$ cat config.mk
export PLATFORM = ihp-sg13g2
export DESIGN_NAME = xor_word_sched
export DESIGN_NICKNAME = d
export VERILOG_FILES = /design/src/rtl/xor_word_sched_pkg.sv /design/src/rtl/xor_word_sched_xor.sv /design/src/rtl/xor_word_sched.sv
export SDC_FILE = /design/constraint.sdc
export NUM_CORES = 1
export LEC_CHECK = 0
export BUFFER_PORTS_ARGS = -buffer_cell sg13g2_buf_2
export CAP_MARGIN = 20
export CORE_UTILIZATION = 40
export DETAILED_ROUTE_END_ITERATION = 10
export HOLD_SLACK_MARGIN = 0.15
export PLACE_DENSITY = 0.66
export SLEW_MARGIN = 20
export SYNTH_ARGS = -nofsm -noshare
export SYNTH_HDL_FRONTEND = slang
export SYNTH_SLANG_ARGS = --single-unit
$ cat constraint.sdc
create_clock -name clk -period 2.5 [get_ports clk]
set_input_delay 0.25 -clock clk [delete_from_list [all_inputs] [get_ports clk]]
set_output_delay 0.25 -clock clk [all_outputs]
set_load 0.1 [all_outputs]
$ cat src/rtl/xor_word_sched_pkg.sv
// Shared types for the serial xor scheduler.
// FSM state encoding and requester index constants.
package xor_word_sched_pkg;

  typedef enum logic [1:0] {
    IDLE  = 2'd0,
    SHIFT = 2'd1,
    DONE  = 2'd2
  } state_t;

  localparam logic REQ0 = 1'b0;
  localparam logic REQ1 = 1'b1;

endpackage

$ cat src/rtl/xor_word_sched_xor.sv
// Single-bit xor primitive shared by both requesters.
// Kept as its own cell so only one instance exists.
module Xor (
  input  logic a,
  input  logic b,
  output logic out
);

  assign out = a ^ b;

endmodule

$ cat src/rtl/xor_word_sched.sv
// Round-robin scheduler sharing one 1-bit Xor between two requesters.
// Operands are xored serially, LSB first, one bit per clock.
module xor_word_sched
  import xor_word_sched_pkg::*;
#(
  parameter int WIDTH = 16,
  parameter int CNT_W = 5
) (
  input  logic             clk,
  input  logic             reset,
  input  logic             req0,
  input  logic [WIDTH-1:0] a0,
  input  logic [WIDTH-1:0] b0,
  input  logic             req1,
  input  logic [WIDTH-1:0] a1,
  input  logic [WIDTH-1:0] b1,
  output logic             ack0,
  output logic             ack1,
  output logic [WIDTH-1:0] out,
  output logic             valid,
  output logic             grant,
  output logic             busy
);

  state_t state, state_nx;

  logic [WIDTH-1:0] sa, sb, sr;
  logic [WIDTH-1:0] sr_nx;
  logic [CNT_W-1:0] cnt;
  logic             last_grant;
  logic             win;
  logic             any_req;
  logic             last_bit;
  logic             xbit;

  Xor u_xor (
    .a   (sa[0]),
    .b   (sb[0]),
    .out (xbit)
  );

  assign any_req  = req0 | req1;
  assign last_bit = (cnt == CNT_W'(WIDTH - 1));
  assign sr_nx    = {xbit, sr[WIDTH-1:1]};

  // Contention goes to whoever did not win last time.
  always_comb begin
    win = REQ0;
    unique case (1'b1)
      req0 & req1:  win = ~last_grant;
      req1 & ~req0: win = REQ1;
      default:      win = REQ0;
    endcase
  end

  always_ff @(posedge clk) begin
    if (reset) state <= IDLE;
    else       state <= state_nx;
  end

  always_comb begin
    state_nx = state;
    unique case (state)
      IDLE:    if (any_req) state_nx = SHIFT;
      SHIFT:   if (last_bit) state_nx = DONE;
      DONE:    state_nx = IDLE;
      default: state_nx = IDLE;
    endcase
  end

  always_comb begin
    busy  = (state != IDLE);
    valid = (state == DONE);
    ack0  = (state == DONE) && (grant == REQ0);
    ack1  = (state == DONE) && (grant == REQ1);
  end

  always_ff @(posedge clk) begin
    if (reset) begin
      sa         <= '0;
      sb         <= '0;
      sr         <= '0;
      out        <= '0;
      cnt        <= '0;
      grant      <= REQ0;
      last_grant <= REQ1;
    end else begin
      unique case (state)
        IDLE: begin
          if (any_req) begin
            sa         <= win ? a1 : a0;
            sb         <= win ? b1 : b0;
            grant      <= win;
            last_grant <= win;
            cnt        <= '0;
          end
        end
        SHIFT: begin
          sa  <= sa >> 1;
          sb  <= sb >> 1;
          sr  <= sr_nx;
          cnt <= cnt + CNT_W'(1);
          if (last_bit) out <= sr_nx;
        end
        default: ;
      endcase
    end
  end

endmodule

==> flow_results.org, run 1 <==
** Die
- Horiz. Die Dim :: about 170 µm
- The total area inside the core boundary comes to 16900 µm².
- In this run the count of I/O pins placed on the die edge is 89.
- Die ar. :: between 20000 and 30000 µm²
- The floorplan has 34 rows.
- Well-Tap Cells :: 0
- Initial core utilization :: 41.27%
- Die Span Y :: about 170 µm

** Power
- IR Drop Worst-Case VDD :: about 0.0034 V
- Summed over all cells, the static leakage comes to around 560 nW.
- Pwr per Cell Area :: between 300 and 400 nW/µm²

** CTS
- Clock tree synthesis found a total of 72 sinks.
- Setup Fix Bufs, Post-CTS :: 0
- Clock latency on the worst-skew pair, taken at its later pin, is about 0.33 ns.
- CTS HTree Levels :: 4
- TritonCTS clock tree :: done
- Once the clock tree was built, the resizer swapped 0 gates to a different size.
- Root cell of the clock tree :: buf_4
- Number of buffers created by CTS :: 17
- Buffers inserted to repair hold after CTS numbered 0.
- After clock tree synthesis, the clock-pin slew on the worst setup and hold paths is about 0.03 ns.
- Max clock buf depth :: 2

** Drt
- After detailed routing, the average wire length per cell comes to 21.50 µm.
- For this block, the initial DRC count from the detailed router was ~140.
- Post-route DRC violation count :: 0
- Vias :: between 3000 and 4000
- Vias per cell :: 5.300
- Before antenna repair, the detailed router went through 4 iterations.
- Wire length reported by the detailed router :: roughly 13 mm
- The count of nets left with antenna violations once routing finished came out at 0.

** Placement
- Placed cell areas :: 8221 µm²
- During placement, the flow inserted port buffers numbering between 80 and 90.
- Routability cong. :: around 0.54
- Hpwl dp :: just over 10 mm

** Final layout
- Relative area change from synthesis to final layout :: 24.08%
- The final layout contains between 600 and 700 nets.
- Combined area of the multi-input logic cells :: between 3000 and 4000 µm²
- The layout has 972 filler cells.
- After routing the design area is between 8000 and 9000 µm².
- Storage cell area :: ~3500 µm²
- Number of antenna repair diodes :: 0
- Layout cell share with drive strength beyond 1 :: between 20% and 30%

** Setup path
- STA puts the critical path data required time at ~2.3 ns.
- At the worst endpoint, the arrival time is about 1.3 ns.
- Cell with the biggest individual delay on the critical path :: dfrbpq_1
- Traced cell by cell, the critical path runs through buf_1, nor2b_1, nor2b_1, buf_2.
- The worst setup path is launched from a flop.
- Sort of element at the end of the critical path :: primary output
- In this design, the stage delay of the slowest critical-path cell is 0.25 ns.
- Counting stages on the worst path, the most repeated cell is nor2b_1.
- Startpoint-to-endpoint class of the critical path :: reg -> out
- Of all nets on the critical path, the largest fanout is 6.
- The number of buffers and inverters on the critical path is 2.
- Delay-heaviest family, CP :: buffers and inverters

** Logic synthesis
- Sorting the synthesized cells by how often they occur yields dfrbpq_1 (72), nand2_1 (70), a21oi_1 (50).
- The synthesized design devotes to its leading area cell type between 50% and 60% of total area.
- Of the synthesized area, sequential elements account for 50.56%.
- dfrbpq_1 takes more of the synthesized area than any other cell.
- The most common cell in the synthesized netlist is dfrbpq_1.
- Mean cell area of the mapped netlist :: ~17 µm²
- Combined area of all synthesized cells :: roughly 7000 µm²
- For this run, the number of Yosys warnings is 1.
- Main synth FF type :: dfrbpq_1
- Number of synthesized register bits :: between 70 and 80
- In this run, distinct cell masters in the synthesized netlist total 31.
- Top area cells in the synthesized netlist :: dfrbpq_1 (51%), mux2_1 (8.1%), nand2_1 (7.3%)
- Post-Syn Instances :: between 400 and 500

** Status
- The final reports fail on fanout limit.
- The flow ran to the end, but the final reports show violations.

** Min path
- The worst hold path belongs to the class in -> reg.

** STA
- At the pin with the least slew margin, the transition time is 0.2443 ns.
- Final clock period utilization by the worst path :: a little over 60%
- The max-slew violation count was 0.
- For this run, the top clock speed supported by timing is approximately 660 MHz.
- Between clock sinks in the finished design, the worst skew comes to ~0.0035 ns.
- Max-slew headroom at the worst pin :: between 90% and 100%
- Setup TNS :: 0 ns
- The number of failing hold endpoints at the final stage is 0.
- Setup violations remaining at the end of the flow were counted as 0.
- Setup repair after global routing missed its margin :: no
- Max-fanout violation count :: 1
- Final critical path time including I/O delays and setup :: ~1.5 ns

** Global route
- Global routing consumed, on the Metal2 layer, between 15 and 20% of the routing resources.
- The first global-routing pass estimated slightly above 20 mm of wire.
- For this run the aggregate overflow at the end of global routing stands at 0.
- Most congested layer reported by global routing :: Metal2
- Metal4 Usage GRT :: 0%
- Largest net degree at the start of global routing :: 17
- The number of global-route vias before repair was 3308.
- Global routing consumed, on the Metal3 layer, about a tenth of the routing resources.
- Initial antenna violation count :: 0
- All-Layer GR Usage :: 6.493%

** Flow run
- Max-Cap Viols :: 0
final cells by class:
cell class	instances	share of cell area, %
Inverter	3	0.2096
Timing Repair Buffer	130	12.74
Clock buffer	17	4.527
Clock inverter	8	0.5030
Tie cell	72	6.036
Sequential cell	72	40.75
Multi-Input combinational cell	294	35.23
per-layer routing:
layer   up-vias  routed length (µm)
Metal3       35                5603
Metal5        -                   8
Metal2     1372                7029
Metal1     1750                   -
Metal4        2                 172
cells in the final DEF, fill, tap and decap left out, drive strengths merged, types with 11 or more instances in the layout:
cell,synthesis,layout
dfrbpq,72,72
buf,31,147
a21o,31,31
mux2,31,31
inv,3,11
nand2b,18,18
nor2,12,12
a21oi,59,59
nand2,78,78
o21ai,32,32
tiehi,1,72
power breakdown:
group | switching, mW | internal [mW] | total [mW]
Clock | 0.313 | 0.491 | 0.804
Combinational | 0.101 | 0.0928 | 0.194
Sequential | 0.0189 | 1.61 | 1.63
registers in the layout, summed over array words and instances, names as in the netlist:
name	cells
sr	15
sa	16
state	2
cnt	5
out	16
grant	1
last_grant	1
sb	16
cells by family (layout without fill, tap and decap cells):
group,after synthesis,after routing,synth area share (%)
simple gates,133,133,15.92
compound gates,126,126,18.91
flops,72,72,50.56
buf+inv,34,158,5.618
mux,31,31,8.063
xor+xnor,4,4,0.8323
other cells,1,72,0.1040
worst paths after layout:
| check | start | endpoint | slack [ns] | cells after the start |
|---|---|---|---|---|
| hold / removal | reset | sb[1] | 0.18 | 3 |
| hold reg to reg | sr[1] | out[0] | 0.29 | 2 |
| setup / recovery | state[1] | ack0 | 0.99 | 4 |
| setup reg to reg | state[0] | out[11] | 1.08 | 6 |
worst reg2reg max path, stage delays in order, from the launching register on:
cell and delay (ns):
dfrbpq_1 0.27, nand2b_1 0.19, nor3_2 0.25, buf_1 0.20, buf_1 0.20, nand2b_1 0.13, a21oi_2 0.05
through the flow:
stage / hold slack, ns / setup slack (ns) / std cells / total power, mW / util (%)
2_1_floorplan: 0.2733 / 0.3118 / 472 / 1.780 / -
3_3_place_gp: 0.2850 / 0.9980 / 571 / 1.837 / 48.64
3_5_place_dp: 0.2915 / 0.9511 / 571 / 1.841 / 48.64
4_1_cts: 0.1715 / 0.9395 / 596 / 2.652 / 51.21
5_1_grt: 0.1758 / 0.8416 / 596 / 2.722 / 51.21
6_report: 0.1828 / 0.9905 / 596 / 2.632 / 51.21
(Power assumes the default switching activity.)
==> run 2: changes to the inputs <==
PLACE_DENSITY = 0.68   (was 0.66)
clock period = 1.21 ns   (was 2.5 ns; I/O delays follow)
==> flow_results.org, run 2 (synthesis results as in run 1) <==
** Status
- The run finished, with violations left.
- Violations in the final reports :: fanout limit

** Power
- Post-layout power :: around 5.6 mW
- Pwr per Cell Area :: approximately 560 nW/µm²
- Combinational logic burns around a tenth of the power.
- Summed over all nets, the switching power comes to 933.6 µW.
- Clk network pwr share :: between 20% and 30%
- Fraction of power consumed by sequential logic :: between 60% and 70%
- IR Drop Worst-Case VDD :: ~0.0083 V
- In this run the static leakage power is approximately 510 nW.
- P_int :: approximately 4.7 mW
- Switching Share :: between 10% and 20%

** Die
- The design received a total of 0 well taps at floorplan.
- Measured along the y axis, the die boundary spans 167.1 µm.
- In this run the standard cell core region covers ~17000 µm².
- Ports placed on the boundary :: between 80 and 90
- From left edge to right edge, the die measures between 150 and 200 µm.
- In this run the core area contains 34 standard-cell rows.
- The die covers between 20000 and 30000 µm².
- The initial utilization of the core area, before any placement, comes to approximately two fifths.

** Min path
- Hold EP :: sa[0]
- Path category of the worst min-delay check :: in -> reg
- Worst Hold Path Cells :: 4
- Hold path startpoint :: a1[0]

** Final layout
- The layout has between 800 and 900 filler cells.
- Leading registers by flop count :: out (16), sa (16), sb (16)
- # nets final :: between 700 and 800
- Combined area of the multi-input logic cells :: about 3100 µm²
- Relative to the synthesized area, the layout overhead comes to 43.98%.
- In the final layout, flip-flops and latches occupy ~3500 µm².
- The repair_antennas step left the layout with diodes totalling 0.
- The post-route netlist has 22.54% of its cells at a drive strength greater than 1.
- The library cell used most frequently in the layout, excluding fill and tap cells, is buf_2.
- Most frequent cells in the layout :: buf_2 (97), tiehi (72), dfrbpq_1 (71)

** Setup path
- Measured in cells, the most critical reg-to-reg path has a length of 6.
- In this run the critical register-to-register path is launched from state[1].
- Highest net fanout along the worst path :: 4
- Startpoint-to-endpoint class of the critical path :: in -> reg
- Arrival time at the worst endpoint :: about 1.4 ns
- Endpoint of the lowest-slack register-to-register path :: grant
- Cell with the biggest individual delay on the critical path :: dlygate4sd3_1
- The setup check on the worst reg-to-reg path leaves a slack of roughly 0.080 ns.
- WP data required :: ~1.4 ns
- The worst setup path is captured at a flop.
- Critical Path Start Type :: input pin
- The largest single stage delay on the critical path is approximately 0.38 ns.
- Cell chain of the critical path :: dlygate4sd3_1, buf_2, nand2_1, and2_1, a22oi_1, nor2_1, dlygate4sd3_1
- Most frequent CP cell :: dlygate4sd3_1

** STA
- Final critical path time including I/O delays and setup :: between 1 and 1.5 ns
- Final hold violations :: 0
- The number of max-fanout violations in the final report was 1.
- Derived from the worst setup path, the maximum achievable clock frequency is just under 900 MHz.
- Setup repair after global routing could not meet its margin everywhere.
- Of the available clock period, the critical path in the final layout requires a little over nine tenths.
- Max-slew headroom at the worst pin :: roughly 90%
- Final setup violation count :: 0
- For the final database, setup skew stands at ~0.0077 ns.
- Slew Limit Fails :: 0
- For the pin with the worst max-slew slack, the measured transition is around 0.22 ns.
- Setup TNS :: 0 ns

** Drt
- Max layer used :: Metal4
- Dividing the detail-routed wire length by the instance count gives around 22 µm.
- The first TritonRoute pass finished after 4 iterations.
- Summed over all layers, the routed wires come to between 10 and 15 mm.
- Vias per cell :: 5.181
- Vias :: ~3500
- Metal2 Routed Length :: 8.357 mm
- DR iter-0 viols :: 202
- The routed design uses between 200 and 250 µm of Metal4 wire.
- For this run, design rule violations remaining after detail routing come to 0.
- Post-detailed-route count of antenna-violating nets :: 0
- Wire segments on Metal3 add up to around 6.1 mm in the final route.

** Placement
- Hpwl dp :: 10.17 mm
- In this run the tool buffered the top-level ports with slightly below 90 buffer cells.
- At the end of routability-driven placement, the weighted congestion stood at between 0.5 and 0.6.

** CTS
- The clock drives 72 sinks.
- CTS HTree Levels :: 4
- TritonCTS clock tree :: done
- For the worst-skew pair, the clock arrives at the later sink with an insertion delay of about 0.34 ns.
- Number of buffers created by CTS :: 17
- The tree is rooted in a buf_4.
- Clock-pin slew was measured on the worst setup and hold paths at around 0.040 ns.
- Max clock buf depth :: 2

** Global route
- Entering global routing, the biggest net connects 17 pins.
- Total grt overflow :: 0
- All-Layer GR Usage :: ~7.4%
- The initial antenna violation count was 0.
- The first global-routing pass estimated between 20 and 25 mm of wire.
- Via count of the first global-routing pass :: 3711

** Flow run
- Max-Cap Viols :: 0
## run 2: cell types whose count changed in the layout (fill, tap and decap cells not counted), sizes merged
cell,delta
dlygate4sd3,+67
buf,+7
## run 2: cell type report
cell class | count | area share, %
timing repair buffer | 204 | 24.67
inverter | 3 | 0.1806
clock buffer | 17 | 3.902
tie | 72 | 5.202
multi-input combinational | 294 | 30.47
sequential | 72 | 35.13
clock inverter | 8 | 0.4335
## run 2: timing repair
item,in CTS,in global routing
hold buffers,67,0
gates resized for setup,2,5
endpoints found under the hold margin,40,0
endpoints found under the setup margin,3,10
setup buffers,1,1
pin swaps,0,2
## run 2: metal layers
metal / up-vias / global-route usage (%)
Metal1: 1890 / -
Metal2: 1538 / 19.89
Metal3: 43 / 10.78
Metal4: 0 / 0.01636
Metal5: - / 0
## run 2: how the worst max path moves through the flow
stage          endpoint     start  slack (ns)
2_1_floorplan      ack0  state[1]       -0.13
3_3_place_gp      sb[3]      req0         0.1
3_5_place_dp      sb[3]      req0         0.1
4_1_cts            ack0  state[1]        0.05
5_1_grt            ack0  state[1]      -0.009
6_report          grant      req0        0.05
## run 2: worst max-delay path, delay by kind of cell
family / cells / cell delay, ns
and+or+nand+nor: 3 / 0.31
buffers and inverters: 3 / 0.84
AOI/OAI and AO/OA: 1 / 0.11
## run 2: power by group through the flow
stage	Combinational [mW]	Clock (mW)	Sequential, mW
after floorplan	0.276	0	3.40
after global placement	0.424	0	3.40
after detailed placement	0.435	0	3.41
after CTS	0.570	1.71	3.37
after global routing	0.631	1.82	3.38
final	0.582	1.67	3.37
## run 2: through the flow
stage          setup WS [ns]  instance area (µm²)  util, %  std cells  hold WS, ns
4_1_cts              0.04659                10010    59.22        669       0.1674
5_1_grt            -0.008815                10040    59.42        670       0.1871
3_5_place_dp         0.09587                 8468    50.10        576       0.2924
2_1_floorplan        -0.1255                 7546        -        472       0.2733
3_3_place_gp         0.09696                 8468    50.10        576       0.2840
6_report             0.05299                10040    59.42        670       0.1724
==> run 3: changes to the inputs <==
CTS_BUF_LIST = sg13g2_buf_4   (was not set)
HOLD_SLACK_MARGIN = not set   (was 0.15)
==> flow_results.org, run 3 (synthesis results as in run 1) <==
** Min path
- In this run the worst hold path is classified as in -> reg.
- The worst hold path was traced through 2 stages.
- The worst hold path begins at reset.
- Hold EP :: grant

** Setup path
- STA puts the critical path data required time at around 1.1 ns.
- Worst-case register-to-register setup slack :: between 0.1 and 0.15 ns
- The worst setup path is captured at a primary output.
- Endpoint of the lowest-slack register-to-register path :: sa[2]
- STA classifies the critical path startpoint as a flop.
- Startpoint-to-endpoint class of the critical path :: reg -> out
- STA puts the critical path data arrival time at about 1 ns.
- Worst Reg-to-Reg Cells :: 6
- Highest net fanout along the worst path :: 7
- In this run the critical register-to-register path is launched from state[0].

** Die
- The core region is between 15000 and 20000 µm².
- The die covers 27910 µm².
- During I/O placement, the number of pins put on the boundary was just under 90.
- Horiz. Die Dim :: roughly 170 µm
- Across the placement rows, the number of tap cells is 0.
- The initialized floorplan defines 34 standard-cell rows.
- For this configuration, the core starts out at a cell density of around two fifths.
- Die Span Y :: 167.1 µm

** Drt
- The final layout contains routed wiring with a total length of approximately 13 mm.
- Using the TritonRoute via totals, the vias-per-cell ratio works out to around 5.2.
- Post-route DRC violation count :: 0
- After the first detailed-routing iteration, the DRC count stood at around 140.
- The first detailed-routing pass ran for 4 iterations.
- Post-detailed-route count of antenna-violating nets :: 0
- The final route contains around 3200 vias.
- Dividing the detail-routed wire length by the instance count gives roughly 21 µm.

** Final layout
- Layout cell share with drive strength beyond 1 :: between 20% and 30%
- Once layout is done, the placed cells without fillers occupy 8809 µm².
- Commonest non-fill, non-tap cell in the layout :: buf_2
- In the final layout, the multi-input gates occupy ~3100 µm².
- The filler cells instantiated in the layout total 990.
- Number of antenna repair diodes :: 0
- In the final layout, the registers with the most flip-flops are out (16), sa (16), sb (16).
- Final standard cell count with taps included and fillers excluded :: ~600
- Most frequent cells in the layout :: buf_2 (97), tiehi (72), dfrbpq_1 (71)
- From synthesis to final layout, the design area changed by 26.27%.
- In the final design database the tool counted between 600 and 700 nets.
- Storage cell area :: about 3500 µm²

** Global route
- The initial antenna violation count is 0.
- For this run the aggregate overflow at the end of global routing stands at 0.
- Global-route wire length before repair :: 21.04 mm
- In the global route stage, overall resource usage came out at between 6 and 7%.
- Largest net degree at the start of global routing :: 17
- The number of global-route vias before repair is ~3400.

** CTS
- In this run the clock root is driven by a buf_4.
- Clock-pin slew reported for the worst setup and hold paths after clock tree synthesis :: 0.04 ns
- In this run, post-CTS hold repair placed 0 buffers.
- TritonCTS built the clock tree.
- The clock drives between 70 and 80 sinks.
- Counting the buffers created by CTS gives 17.
- The longest clock path from root to sink contains 2 buffers.
- Clock latency at the later pin of the worst-skew pair :: 0.28 ns
- In this run the number of H-tree levels came out at 4.

** STA
- Maximum clock frequency :: between 800 and 900 MHz
- Final clock period utilization by the worst path :: between 90 and 100%
- Setup TNS :: 0 ns
- Max-slew headroom at the worst pin :: 91.28%
- Setup repair after global routing could not meet its margin everywhere.
- Across the routed clock network, the largest skew measured is 0.007988 ns.
- Final setup violation count :: 0
- For the pin with the worst max-slew slack, the measured transition is between 0.2 and 0.25 ns.
- Slew Limit Fails :: 0
- The number of max-fanout violations in the final report came to 1.
- Final hold violations :: 0
- The clock period could shrink to around 1.1 ns.

** Power
- Power spread over the standard cell area amounts to 555.3 nW/µm².
- Across the VDD grid, the largest voltage drop is about 0.0070 V.
- Leak pwr :: 547.6 nW

** Placement
- Routability cong. :: approximately 0.53
- Once placement finished, the instance area stood at roughly 8500 µm².
- Hpwl dp :: 10.17 mm
- Total instance count after detailed placement :: ~580
- Count of buffers from port buffering :: 88

** Status
- Run status :: finished with violations
- Violations in the final reports :: fanout limit

** Flow run
- Max-Cap Viols :: 0
## run 3: cell count changes in the layout (fill, tap and decap cells not counted), sizes merged
cell         change
dlygate4sd3     -67
buf              +2
## run 3: stage by stage
stage	setup WS (ns)	power (mW)	utilization [%]	hold slack, ns
floorplan	-0.1255	3.678	-	0.2733
global placement	0.09696	3.827	50.10	0.2840
detailed placement	0.09587	3.841	50.10	0.2924
CTS	0.01728	4.933	51.84	0.02817
global route	-0.01343	5.082	52.11	0.01523
finish	0.08363	4.891	52.11	0.04344
## run 3: area by class of cell
type	count	share of cell area, %
inverter	3	0.2060
sequential	72	40.06
clock inverter	8	0.4943
tie	72	5.932
clock buffer	17	2.801
timing repair buffer	139	15.80
multi-input combinational	294	34.71
## run 3: worst max-delay path, stage by stage (launching register included)
cell and delay (ns):
dfrbpq_2 0.23, buf_8 0.09, nor2b_2 0.12, nor2b_2 0.16
buf_16 0.11
## run 3: where the power goes
part / switching (mW) / internal [mW] / total (mW)
clock: 0.557 / 0.531 / 1.09
combinational: 0.217 / 0.220 / 0.437
sequential: 0.0372 / 3.33 / 3.37
## run 3: worst max path at each step
stage | from | endpoint | slack (ns) | cells past startpoint
global placement | req0 | sb[3] | 0.1 | 6
detailed placement | req0 | sb[3] | 0.1 | 6
global route | state[1] | ack0 | -0.01 | 4
floorplan | state[1] | ack0 | -0.13 | 4
finish | state[1] | ack0 | 0.08 | 4
CTS | state[1] | ack0 | 0.02 | 4
## run 3: routing by layer
layer   up-vias  track usage, %  wire, µm  share of wire, %
Metal1     1760               -         -                 -
Metal2     1361           16.82      7004                54
Metal3       44           10.25      5794                45
Metal4        0               0       198               1.5
Metal5        -               0         0                 0
## run 3: repair_timing
action	4_1_cts	5_1_grt
setup buffers	0	4
gates resized for setup	2	3
gates cloned	0	0
setup endpoints to repair	3	3
